[src/rtl/div16u_seq.sv]
// ---------------------------------------------------------------------------
// div16u_seq - iterative unsigned 16/8 restoring divider.
//
// Produces one quotient bit per clock, MSB first. The partial remainder is
// 9 bits wide, so the trial compare cannot overflow.
//
// Ports
//   clk          rising-edge clock
//   rst_n        synchronous, active-low reset
//   start        request; sampled only while IDLE
//   dividend     16-bit unsigned dividend, captured when start is accepted
//   divisor      8-bit unsigned divisor, captured when start is accepted
//   busy         high from acceptance until the result is posted
//   done         one-cycle pulse; quotient/remainder/div_by_zero valid then
//   quotient     16-bit quotient (16'hFFFF on divide by zero)
//   remainder    8-bit remainder (dividend[7:0] on divide by zero)
//   div_by_zero  set when the most recent result had a zero divisor
//
// Handshake: start is a single-cycle request that is taken only in IDLE.
// Nothing is queued; a request made while busy or during the done cycle is
// dropped. Results hold from one done pulse until the next, or until reset.
// ---------------------------------------------------------------------------
module div16u_seq (
  input  logic        clk,
  input  logic        rst_n,
  input  logic        start,
  input  logic [15:0] dividend,
  input  logic [7:0]  divisor,
  output logic        busy,
  output logic        done,
  output logic [15:0] quotient,
  output logic [7:0]  remainder,
  output logic        div_by_zero
);

  localparam logic [1:0] S_IDLE = 2'd0;
  localparam logic [1:0] S_CALC = 2'd1;
  localparam logic [1:0] S_DONE = 2'd2;

  logic [1:0]  state;
  logic [4:0]  cnt;      // index of the quotient bit produced this cycle
  logic [15:0] dvd_r;
  logic [7:0]  dvs_r;
  logic [8:0]  prem;     // partial remainder
  logic [15:0] q_work;

  // One restoring step: shift in the next dividend bit, then trial-subtract.
  logic [8:0]  shifted;
  logic        fits;
  logic [8:0]  prem_next;
  logic [15:0] q_next;

  always_comb begin
    shifted = {prem[7:0], dvd_r[cnt[3:0]]};
    // prem stays below the divisor, so prem[8] is always 0 on entry. It is
    // ORed in anyway so that a carried-out bit still counts as "fits".
    fits      = prem[8] | (shifted >= {1'b0, dvs_r});
    prem_next = fits ? (shifted - {1'b0, dvs_r}) : shifted;
    q_next    = q_work;
    q_next[cnt[3:0]] = fits;
  end

  always_ff @(posedge clk) begin
    if (!rst_n) begin
      state       <= S_IDLE;
      cnt         <= 5'd0;
      dvd_r       <= 16'd0;
      dvs_r       <= 8'd0;
      prem        <= 9'd0;
      q_work      <= 16'd0;
      busy        <= 1'b0;
      done        <= 1'b0;
      quotient    <= 16'd0;
      remainder   <= 8'd0;
      div_by_zero <= 1'b0;
    end else begin
      done <= 1'b0;
      case (state)
        S_IDLE: begin
          if (start) begin
            dvd_r  <= dividend;
            dvs_r  <= divisor;
            prem   <= 9'd0;
            q_work <= 16'd0;
            cnt    <= 5'd15;
            busy   <= 1'b1;
            state  <= S_CALC;
          end
        end

        S_CALC: begin
          if (dvs_r == 8'd0) begin
            // A zero divisor spends a single busy cycle here without
            // iterating. It then posts the fixed divide-by-zero result.
            quotient    <= 16'hFFFF;
            remainder   <= dvd_r[7:0];
            div_by_zero <= 1'b1;
            done        <= 1'b1;
            busy        <= 1'b0;
            state       <= S_DONE;
          end else begin
            prem   <= prem_next;
            q_work <= q_next;
            cnt    <= cnt - 5'd1;
            if (cnt == 5'd0) begin
              quotient    <= q_next;
              remainder   <= prem_next[7:0];
              div_by_zero <= 1'b0;
              done        <= 1'b1;
              busy        <= 1'b0;
              state       <= S_DONE;
            end
          end
        end

        S_DONE: begin
          state <= S_IDLE;
        end

        default: begin
          state <= S_IDLE;
        end
      endcase
    end
  end

endmodule
[config.mk]
export PLATFORM = asap7
export DESIGN_NAME = div16u_seq
export DESIGN_NICKNAME = d
export VERILOG_FILES = /design/src/rtl/div16u_seq.sv
export SDC_FILE = /design/constraint.sdc
export NUM_CORES = 1
export LEC_CHECK = 0
export CAP_MARGIN = 5
export CORE_MARGIN = 0.5
export CORE_UTILIZATION = 40
export CORNER = TC
export DETAILED_ROUTE_END_ITERATION = 16
export DONT_BUFFER_PORTS = 1
export GPL_ROUTABILITY_DRIVEN = 1
export HOLD_SLACK_MARGIN = 12.0
export PLACE_DENSITY = 0.62
export SLEW_MARGIN = 20
export SYNTH_ARGS = -nofsm -noshare
export SYNTH_HDL_FRONTEND = slang
export SYNTH_SLANG_ARGS = --single-unit
export TNS_END_PERCENT = 5
[constraint.sdc]
# times in ps, capacitances in fF
create_clock -name clk -period 470 [get_ports clk]
set_input_delay 94 -clock clk [delete_from_list [all_inputs] [get_ports clk]]
set_output_delay 94 -clock clk [all_outputs]
set_load 10 [all_outputs]
Word level (Yosys, flattened, before mapping) --
Cells that the tools add are included.
Word-level totals: bits in registers 83
Operators by class: muxes and demuxes 30, equal/unequal tests 4, reduce and logical (&&, ||, !) cells 12, order comparisons 3, $add $sub $neg 2, bitwise operators 1
Operator list (count):
- two-way mux 16 bit | 4
- one-hot mux 16 bit (2 select lines) | 1
- two-way mux 9 bit | 3
- one-hot mux 9 bit (2 select lines) | 1
- bitwise mux 16 bit | 1
- two-way mux 8 bit | 2
- two-way mux 5 bit | 2
- one-hot mux 5 bit (2 select lines) | 1
- >= comparator 9 x 8 -> 1 bit | 1
- subtractor 9 x 8 -> 9 bit | 1
- logical NOT 8 bit | 1
- two-way mux 1 bit | 8
- AND reduction 2 bit | 4
- two-way mux 2 bit | 3
- AND reduction 3 bit | 2
- logical NOT 5 bit | 1
- less-than comparator 4 x 5 -> 1 bit, second input constant | 1
- subtractor 5 x 1 -> 5 bit, second input constant | 1
- binary-select mux 1 bit (select 4 bit) | 1
- demux 1 bit (select 4 bit) | 1
- >= comparator 4 x 1 -> 1 bit, second input constant | 1
- != test 2 bit, second input constant | 2
- one-hot mux 2 bit (2 select lines) | 1
- nonzero test 2 bit | 2
- other kinds (6) | 6

Logic depth before layout (Yosys ltp) --
Gate-level depths: netlist of the first run.
depth in word-level cells 7, mapped depth 15, mapped depth without buffers 14

Worst setup path before layout of the first run --
OpenSTA, ideal clock, no wires.
kind register to register, from reg cnt[0], to reg remainder[6], data required time 463.7 ps, setup slack -7.2 ps, clock period less this slack 477.2 ps, data arrival time 470.9 ps, stages on the path, launching flop included 16, path buffers 1, path through DFFHQNx1 -> BUFx6f -> AND2x2 -> OA211x2 -> AO21x1 -> OR3x1 -> AO21x1 -> FAx1 -> INVx1 -> MAJx2 -> MAJx2 -> OA211x2 -> OA21x2 -> OR3x1 -> XNOR2x1 -> AO32x1
On the way: word-level cells in the longest chain between the ends 7, elaborated cells between the ends (all ways) 11, those cells by class add/sub: 1; order compare: 1; mux: 5; bitwise: 1; reduce/logical: 3
Ends and longest elaborated chain:
- start, declared | RTL line 41 | logic [4:0] cnt;
- start signal, assigned | RTL line 104 | cnt <= cnt - 5'd1;
- binary-select mux 1 bit (select 4 bit) | RTL line 54 | shifted = {prem[7:0], dvd_r[cnt[3:0]]};
- two-way mux 1 bit (implied by the code) | RTL line 54
- >= comparator 9 x 8 -> 1 bit | RTL line 57 | fits = prem[8] | (shifted >= {1'b0, dvs_r});
- bitwise OR 1 bit | RTL line 57
- two-way mux 9 bit | RTL line 58 | prem_next = fits ? (shifted - {1'b0, dvs_r}) : shifted;
- two-way mux 8 bit | RTL line 105 | if (cnt == 5'd0) begin
- two-way mux 8 bit | RTL line 92 | if (dvs_r == 8'd0) begin
- end signal, assigned | RTL line 96 | remainder <= dvd_r[7:0];
- end signal, assigned | RTL line 107 | remainder <= prem_next[7:0];
- end, declared | RTL line 32 | output logic [7:0] remainder,
Several ways; a longest one is shown, not always the timed one. The select of a mux whose other input is x is not followed. A chain may end at the register's enable or synchronous reset.

Final worst setup path of the first run --
from reg cnt[3], to reg remainder[6]
Same word-level chain as after synthesis.

==> run_results.csv, run 1 <==
group,metric,value,unit
global_route,grt_pass1_wl,2130,µm
setup_path,crit_type,"reg2reg",
synth,ys_ff_latch,82,
clocking,cts_hold_buf,0,
sta,min_period,476,ps
floorplanning,ios,54,
synth,syn-cell-area,66.8,µm²
clocking,cts-resized-gates,0,
outcome,status,"finished with violations",
clocking,cts_made_buffers,9,
power,p_leak,0.0645,µW
setup_path,critPathBufInv,1,
detailed_routing,dr.pass1.iters,3,
run,maxCapViolCount,0,
global_route,grt_usage,8.70,%
finish,drive_gt1_share,38.5,%
sta,fin_tns_setup,-18.2,ps
sta,hold_viol_final,0,
global_route,grt_max_degree,78,
setup_path,critPathLaunchType,"flip-flop",
finish,final_common_cell,"DFFHQNx1",
clocking,clkTransAtPathRegs,27,ps
worst_hold_path,hold_depth,1,
clocking,clock-sinks,82,
setup_path,path_delay_family,"compound AO/OA/AOI/OAI gates",
sta,timing.fmax,2100,MHz
detailed_routing,routed_wl,1340,µm
outcome,violations,"negative setup slack",
floorplanning,fp.coreArea,163,µm²
detailed_routing,antenna_left,0,
synth,syn_nets,560,
setup_path,r2r_cells,14,
finish,antenna-diode-count,0,
sta,rsz0062_at_grt,"true",
floorplanning,die_h,13.9,µm
setup_path,path_max_fanout,4,
worst_hold_path,hp-class,"in2reg",
setup_path,slowest_stage,"DFFHQNx1",
floorplanning,fp-row-count,47,
clocking,clk_path_buf_depth,2,
clocking,cts_tree,"built",
finish,nFillCells,847,
sta,period_share,101,%
global_route,overflow,0,
finish,final_nets,560,
synth,synth_seq_area_share,35.8,%
sta,hold_ws,34.8,ps
power,p_per_area,9340,nW/µm²
global_route,grt_pass1_vias,4479,
floorplanning,start_util,41.0,%
finish,final_cells,631,
clocking,insertion_delay,66,ps
detailed_routing,routedWlPerCell,2.13,µm
sta,tightest_slew,150,ps
setup_path,critPathCaptureType,"flip-flop",
setup_path,cp_cell_sequence,"AND2x2 -> OA211x2 -> AO21x1 -> OR3x1 -> AO21x1 -> FAx1 -> INVx1 -> MAJx2 -> MAJx2 -> OA211x2 -> OA21x2 -> OR3x1 -> XNOR2x1 -> AO32x1",
power,ir_drop,2190,µV
finish,synthToLayoutAreaGrowth,6.42,%
floorplanning,die_x,13.9,µm
detailed_routing,drt_iter0_drc,123,
synth,synth.distinct_cells,41,
placement,hpwl,968,µm
clocking,clock-root-buffer,"BUFx4",
synth,yosys_warnings,1,
setup_path,crit_required,533,ps
detailed_routing,drc_errors,0,
placement,io_buffer_count,0,
sta,layout_setup_ws,-6.47,ps
clocking,htree_levels,3,
setup_path,worstPathArrival,540,ps
placement,dp.cells,612,
setup_path,critPathMaxStageDelay,67,ps
synth,synthCells,532,
placement,gp_congestion,0.556,
floorplanning,fp.dieArea,194,µm²
detailed_routing,viasPerCell,7.29,
detailed_routing,routed-via-count,4600,
sta,setup_viol,3,
finish,most-common-layout-cells,"82 x DFFHQNx1, 63 x INVx1, 58 x OA21x2",
sta,skew,5.10,ps
sta,final_max_slew_viol_count,0,
setup_path,crit_cells,14,
sta,slew_headroom,53.1,%
synth,avgSynthCellArea,0.126,µm²
[power breakdown]
part / internal (µW) / switching (µW) / total [µW]
sequential: 235 / 15.4 / 250
combinational: 108 / 143 / 251
clock: 86.3 / 76.3 / 163
total: 430 / 234 / 664
[worst register-to-register path: cells and delay by family (launching register included)]
family / cells / stage delay, ps
AO/OA/AOI/OAI: 6 / 185
XOR/XNOR: 1 / 24
adder cells (fa/ha/maj): 3 / 88
buffers and inverters: 1 / 14
flip-flops: 1 / 67
AND/OR/NAND/NOR: 3 / 97
[Yosys cell counts]
cell type,instances,area [µm²]
DFFHQNx1,82,23.9
INVx1,63,2.76
OA21x2,58,5.92
NAND2x1,50,4.37
AO21x1,38,3.32
AND2x2,31,2.71
OA211x2,31,3.62
AO32x1,28,3.27
BUFx2,28,2.04
NOR2x1,14,1.22
AND3x1,13,1.14
OR2x2,11,0.962
XNOR2x2,10,1.60
OR3x1,9,0.787
AND4x1,7,0.714
BUFx3,6,0.525
AOI21x1,5,0.583
INVx2,4,0.233
MAJx2,4,0.525
OAI22x1,4,0.583
BUFx6f,3,0.437
NAND3x1,3,0.481
OA31x2,3,0.656
OR4x1,3,0.306
AO22x1,2,0.262
AO33x2,2,0.292
AOI211x1,2,0.350
AOI221x1,2,0.408
NOR3x1,2,0.321
OA222x2,2,0.350
XOR2x2,2,0.321
AND2x4,1,0.146
AND5x2,1,0.292
AO211x2,1,0.233
AO31x2,1,0.233
BUFx12f,1,0.262
FAx1,1,0.204
INVx3,1,0.0729
OAI21x1,1,0.117
OR3x2,1,0.102
XNOR2x1,1,0.175
[flip-flops by register name, summed over array words and instances, names as in the netlist]
register	count
dvd_r	16
quotient	16
q_work	15
prem	9
dvs_r	8
remainder	8
cnt	5
state	2
busy	1
div_by_zero	1
done	1
[logic make-up (layout without fill, tap and decap cells)]
logic type | after synthesis | after routing | synth area share (%)
buf+inv | 106 | 111 | 9.47
flops | 82 | 82 | 35.8
fa+ha+maj | 5 | 5 | 1.09
xor+xnor | 13 | 13 | 3.14
simple gates | 146 | 146 | 20.3
compound gates | 180 | 180 | 30.2
[final cells by class]
| cell class | count | area, µm² | area share [%] |
|---|---|---|---|
| Sequential cell | 82 | 23.9 | 33.6 |
| Timing Repair Buffer | 27 | 2.54 | 3.57 |
| Clock inverter | 3 | 0.292 | 0.410 |
| Inverter | 68 | 3.06 | 4.31 |
| Tap cell | 94 | 2.74 | 3.85 |
| Multi-Input combinational cell | 344 | 36.6 | 51.4 |
| Clock buffer | 13 | 1.98 | 2.79 |
[what timing repair did]
action	CTS	global route
setup buffers	2	1
cloned	0	0
setup endpoints to repair	2	5
pin swaps	6	7
[final timing paths]
check | from | to | slack (ps)
hold / removal | rst_n | prem[4] | 35
setup reg to reg | cnt[3] | remainder[6] | -6
hold reg to reg | prem[8] | prem[8] | 56
setup / recovery | cnt[3] | remainder[6] | -6
[metrics by stage]
stage          total power (µW)  util (%)  area [µm²]  worst slack, ps
4_1_cts                     665      43.5        71.0            -14.2
2_1_floorplan               483         -        66.8            -7.18
3_5_place_dp                507      42.0        68.6            -10.5
3_3_place_gp                505      42.0        68.6            -4.63
6_report                    664      43.6        71.1            -6.47
5_1_grt                     685      43.6        71.1            -21.2
[routing by layer]
metal | share of wire, % | wire length, µm | global-route usage [%]
M6 | 0 | 0 | 0
M2 | 42 | 560 | 19.7
M5 | 1.7 | 23 | 2.05
M7 | 0 | 0 | 0
M3 | 49 | 659 | 17.5
M4 | 7.5 | 101 | 2.98
No activity file was read; power rests on OpenSTA's default activity.
==> run 2, diff against run 1 <==
--- a/config.mk
+++ b/config.mk
@@ -9,6 +9,8 @@
 export CORE_MARGIN = 0.5
 export CORE_UTILIZATION = 40
 export CORNER = TC
+export CTS_BUF_LIST = BUFx16f_ASAP7_75t_R
+export CTS_CLUSTER_DIAMETER = 50
 export DETAILED_ROUTE_END_ITERATION = 16
 export DONT_BUFFER_PORTS = 1
 export GPL_ROUTABILITY_DRIVEN = 1
==> run 2 against run 1 <==
Compared with the run above:
- the flow still finishes with violations (negative setup slack)
- via count up 0.17%
- critical endpoint is now prem[8]
- sequential share of layout area decreased by 0.79 points
- setup slack improved by 2.2 ps
- die area stayed put
- global-route usage barely moved
- critical path depth is 1 higher
- fmax up 0.46%
- clock skew up 1.4 ps
- combinational power hardly changed
- wire length decreased by 0.30%
- register-to-register slack gained 2 ps
- clock power up 57%
==> run_results.csv, run 2 (same netlist as run 1, synthesis figures left out) <==
group,metric,value,unit
outcome,status,"finished with violations",
outcome,violations,"negative setup slack",
placement,hpwl,968,µm
sta,hold_ws,56.1,ps
power,p_clk_share,33.6,%
detailed_routing,antenna_left,0,
sta,skew,6.52,ps
floorplanning,fp.coreArea,163,µm²
global_route,grt_pass1_vias,4486,
clocking,insertion_delay,50,ps
run,maxCapViolCount,0,
sta,min_period,474,ps
setup_path,critPathLaunchType,"flip-flop",
setup_path,r2r-start,"cnt[3]",
sta,hold_viol_final,0,
power,p_leak,0.0677,µW
setup_path,crit_required,502,ps
floorplanning,fp.dieArea,194,µm²
clocking,clk_path_buf_depth,2,
floorplanning,ios,54,
worst_hold_path,hold-path-endpoint,"prem[8]",
clocking,htree_levels,3,
detailed_routing,routed_wl,1340,µm
sta,rsz0062_at_grt,"true",
detailed_routing,dr.pass1.iters,4,
floorplanning,die_x,13.9,µm
global_route,grt_max_degree,78,
clocking,clock-root-buffer,"BUFx16f",
floorplanning,die_h,13.9,µm
sta,final_max_slew_viol_count,0,
placement,place_area,68.6,µm²
finish,final_cells,631,
setup_path,cp_cell_sequence,"AND2x2 -> OA211x2 -> AO21x1 -> OR3x1 -> AO21x1 -> FAx1 -> INVx1 -> MAJx2 -> MAJx2 -> OA211x2 -> BUFx6f -> OA31x2 -> OR3x1 -> OA21x2 -> OAI22x1",
finish,final_area,72.8,µm²
power,seq_power_share,33.4,%
power,comb_power_share,33.0,%
placement,gp_congestion,0.556,
clocking,cts_hold_buf,0,
power,p_sw,249,µW
setup_path,slowest_stage,"DFFHQNx1",
floorplanning,start_util,41.0,%
clocking,clkTransAtPathRegs,11,ps
setup_path,worstPathArrival,506,ps
sta,fin_tns_setup,-10.7,ps
detailed_routing,viasPerCell,7.30,
power,finalPower,761,µW
worst_hold_path,min_from,"prem[8]",
sta,period_share,101,%
worst_hold_path,hold_depth,1,
global_route,overflow,0,
setup_path,critPathMaxStageDelay,63,ps
clocking,cts_tree,"built",
power,ir_drop,3280,µV
finish,drive_gt1_share,38.5,%
setup_path,r2r_cells,15,
setup_path,rrSetupSlack,-4,ps
sta,tightest_slew,150,ps
finish,antenna-diode-count,0,
global_route,grt_pass1_wl,2130,µm
sta,timing.fmax,2110,MHz
finish,final_common_cell,"DFFHQNx1",
power,p_per_area,10500,nW/µm²
setup_path,r2r_end,"prem[8]",
finish,final_nets,560,
detailed_routing,routed-via-count,4608,
power,internal_power,512,µW
sta,layout_setup_ws,-4.30,ps
clocking,clock-sinks,82,
placement,dp.cells,612,
detailed_routing,routedWlPerCell,2.12,µm
finish,reg_top3,"dvd_r: 16 flops, quotient: 16 flops, q_work: 15 flops",
global_route,grt_usage,8.70,%
setup_path,path_max_fanout,4,
sta,setup_viol,3,
power,swShare,32.7,%
finish,most-common-layout-cells,"82 x DFFHQNx1, 64 x INVx1, 58 x OA21x2",
finish,synthToLayoutAreaGrowth,8.99,%
placement,io_buffer_count,0,
worst_hold_path,hp-class,"reg2reg",
floorplanning,fp-row-count,47,
detailed_routing,drt_iter0_drc,113,
sta,slew_headroom,53.1,%
detailed_routing,drc_errors,0,
clocking,cts_made_buffers,9,
setup_path,critPathCaptureType,"flip-flop",
setup_path,crit_type,"reg2reg",
-- run 2: power groups by stage --
| stage | clock network [µW] | registers (µW) | logic, µW |
|---|---|---|---|
| 2_1_floorplan | 0 | 254 | 229 |
| 3_3_place_gp | 0 | 259 | 246 |
| 3_5_place_dp | 0 | 259 | 248 |
| 4_1_cts | 259 | 254 | 250 |
| 5_1_grt | 266 | 255 | 262 |
| 6_report | 256 | 254 | 251 |
-- run 2: worst max-delay path by stage --
| stage | start | endpoint | slack [ps] |
|---|---|---|---|
| 2_1_floorplan | cnt[0] | remainder[6] | -7 |
| 3_3_place_gp | cnt[3] | remainder[6] | -5 |
| 3_5_place_dp | cnt[3] | remainder[6] | -11 |
| 4_1_cts | cnt[3] | remainder[6] | -10 |
| 5_1_grt | cnt[3] | remainder[6] | -17 |
| 6_report | cnt[3] | prem[8] | -4 |
-- run 2: critical path, delay by kind of cell (launching register included) --
kind / cells / cell delay [ps]
adder cells (fa/ha/maj): 3 / 87
AND/OR/NAND/NOR: 3 / 92
flip-flops: 1 / 63
buffers and inverters: 2 / 34
AO/OA/AOI/OAI: 7 / 180
-- run 2: per-layer routing --
layer | wire [µm] | global-route usage, % | share of wire [%]
M7 | 0 | 0 | 0
M4 | 106 | 2.96 | 7.9
M5 | 25 | 2.25 | 1.9
M6 | 0 | 0 | 0
M3 | 649 | 17.5 | 48
M2 | 558 | 19.6 | 42
-- run 2: cell type report --
type                    count  area [µm²]
fillers                   835        90.3
multi-input cells         344        36.6
flip-flops and latches     82        23.9
clock buffers              11        3.53
inverters                  68        3.06
well taps                  94        2.74
repair buffers             27        2.60
clock inverters             5       0.394
-- run 2: timing repair --
| item | CTS | global route |
|---|---|---|
| setup buffers | 2 | 1 |
| resized for setup | 1 | 1 |
| endpoints found under the hold margin | 0 | 0 |
| pin swaps | 8 | 8 |
| setup endpoints to repair | 2 | 4 |
-- run 2: through the flow --
stage | setup WS [ps] | util (%)
finish | -4.30 | 44.7
global route | -16.6 | 44.7
CTS | -9.67 | 44.6
detailed placement | -10.5 | 42.0
global placement | -4.63 | 42.0
floorplan | -7.18 | -
==> run 3, diff against run 2 <==
--- a/config.mk
+++ b/config.mk
@@ -6,6 +6,7 @@
 export NUM_CORES = 1
 export LEC_CHECK = 0
 export CAP_MARGIN = 5
+export CORE_ASPECT_RATIO = 1.1
 export CORE_MARGIN = 0.5
 export CORE_UTILIZATION = 40
 export CORNER = TC
==> run 3 against run 2 <==
Compared with the run above:
- the flow still finishes with violations (negative setup slack)
- total power fell by 1.9%
- clock skew fell by 2.4 ps
- core utilization is 0.37 points lower
- critical endpoint is now remainder[6]
==> run_results.csv, run 3 (same netlist as run 1, synthesis figures left out) <==
group,metric,value,unit
outcome,status,"finished with violations",
outcome,violations,"negative setup slack",
floorplanning,fp.coreArea,165,µm²
clocking,cts_tree,"built",
global_route,grt_max_degree,78,
sta,timing.fmax,2100,MHz
power,ir_drop,2650,µV
setup_path,slowest_stage,"DFFHQNx1",
setup_path,critPathCaptureType,"flip-flop",
placement,dp.cells,622,
finish,reg_top3,"dvd_r: 16 flops, quotient: 16 flops, q_work: 15 flops",
sta,skew,4.16,ps
setup_path,r2r_cells,14,
worst_hold_path,min_from,"prem[8]",
floorplanning,ios,54,
detailed_routing,dr.pass1.iters,3,
clocking,clk_path_buf_depth,2,
setup_path,path_max_fanout,4,
detailed_routing,wl_m4,109,µm
global_route,overflow,0,
detailed_routing,viasPerCell,7.22,
sta,hold_ws,57.8,ps
sta,final_max_slew_viol_count,0,
setup_path,critPathMaxStageDelay,63,ps
clocking,htree_levels,3,
global_route,grt_pass1_wl,2150,µm
clocking,clock-sinks,82,
power,p_per_area,10200,nW/µm²
detailed_routing,routed-via-count,4650,
worst_hold_path,hp-class,"reg2reg",
detailed_routing,routed_wl,1370,µm
global_route,grt_usage,8.84,%
placement,io_buffer_count,0,
finish,final_common_cell,"DFFHQNx1",
floorplanning,die_h,14.6,µm
detailed_routing,wl_m2,550,µm
setup_path,r2r_end,"remainder[6]",
global_route,grt_pass1_vias,4341,
detailed_routing,wl_m3,672,µm
finish,nFillCells,840,
worst_hold_path,hold-path-endpoint,"prem[8]",
detailed_routing,antenna_left,0,
floorplanning,fp.dieArea,194,µm²
clocking,clock-root-buffer,"BUFx16f",
sta,layout_setup_ws,-7.00,ps
placement,gp_congestion,0.563,
detailed_routing,drc_errors,0,
sta,tightest_slew,189,ps
floorplanning,fp-row-count,50,
sta,hold_viol_final,0,
detailed_routing,routedWlPerCell,2.13,µm
floorplanning,die_x,13.3,µm
sta,min_period,477,ps
setup_path,rrSetupSlack,-7,ps
placement,hpwl,995,µm
clocking,insertion_delay,48,ps
worst_hold_path,hold_depth,1,
setup_path,worstPathArrival,518,ps
sta,fin_tns_setup,-19.1,ps
finish,drive_gt1_share,39.5,%
setup_path,cp_cell_sequence,"AND2x2 -> OA211x2 -> AO21x1 -> OR3x1 -> AO21x1 -> FAx1 -> INVx1 -> MAJx2 -> MAJx2 -> OA211x2 -> OA21x2 -> OR3x1 -> XNOR2x1 -> AO32x1",
sta,rsz0062_at_grt,"true",
sta,period_share,101,%
power,finalPower,747,µW
finish,most-common-layout-cells,"82 x DFFHQNx1, 63 x INVx1, 58 x OA21x2",
setup_path,crit_type,"reg2reg",
power,p_leak,0.0680,µW
finish,final_cells,644,
setup_path,r2r-start,"cnt[3]",
finish,final_nets,567,
clocking,cts_made_buffers,9,
run,maxCapViolCount,0,
sta,setup_viol,4,
clocking,clkTransAtPathRegs,13,ps
floorplanning,start_util,40.4,%
finish,antenna-diode-count,0,
sta,slew_headroom,41.0,%
setup_path,crit_required,511,ps
finish,synthToLayoutAreaGrowth,9.67,%
detailed_routing,drt_iter0_drc,100,
setup_path,critPathLaunchType,"flip-flop",
-- run 3: worst max-delay path by stage --
stage	startpoint	endpoint	slack, ps
after floorplan	cnt[0]	remainder[6]	-7
after global placement	cnt[3]	remainder[6]	-3
after detailed placement	cnt[3]	remainder[6]	-12
after CTS	cnt[3]	remainder[6]	-10
after global routing	cnt[3]	remainder[6]	-18
final	cnt[3]	remainder[6]	-7
-- run 3: worst max-delay path, delay by kind of cell (launching register included) --
| kind | cells | cell delay (ps) |
|---|---|---|
| compound gates | 6 | 183 |
| xor+xnor | 1 | 24 |
| flops | 1 | 63 |
| fa+ha+maj | 3 | 87 |
| simple gates | 3 | 96 |
| buf+inv | 1 | 15 |
-- run 3: through the flow --
stage	setup slack, ps	utilization, %	area, µm²
after global routing	-18.1	44.3	73.3
after floorplan	-7.18	-	66.8
after detailed placement	-11.8	41.7	69.0
after CTS	-9.54	44.2	73.2
final	-7.00	44.3	73.3
after global placement	-3.50	41.7	69.0
-- run 3: final cells by class --
| class | instances | area [µm²] | share of cell area (%) |
|---|---|---|---|
| inverter | 68 | 3.08 | 4.20 |
| multi-input combinational | 344 | 36.6 | 49.9 |
| tap | 100 | 2.92 | 3.98 |
| clock buffer | 10 | 3.21 | 4.38 |
| sequential | 82 | 23.9 | 32.6 |
| timing repair buffer | 34 | 3.21 | 4.38 |
| clock inverter | 6 | 0.365 | 0.497 |
-- run 3: power breakdown --
part	internal, µW	leakage, µW	switching [µW]
sequential	239	0.0183	15.1
clock	149	0.00545	87.0
combinational	113	0.0443	145
total	500	0.0680	247
-- run 3: per-layer routing --
layer / vias up / track usage (%) / share of wire (%)
M7: - / 0 / 0
M6: 0 / 0 / 0
M5: 0 / 2.94 / 2.8
M4: 34 / 2.36 / 8.0
M3: 206 / 18.0 / 49
M2: 2556 / 19.6 / 40
M1: 1854 / - / -
-- run 3: what timing repair did --
action / in CTS / in global routing
setup endpoints to repair: 3 / 5
setup buffers: 5 / 1
hold buffers: 0 / 0
resized for setup: 2 / 1
pin swaps: 9 / 2
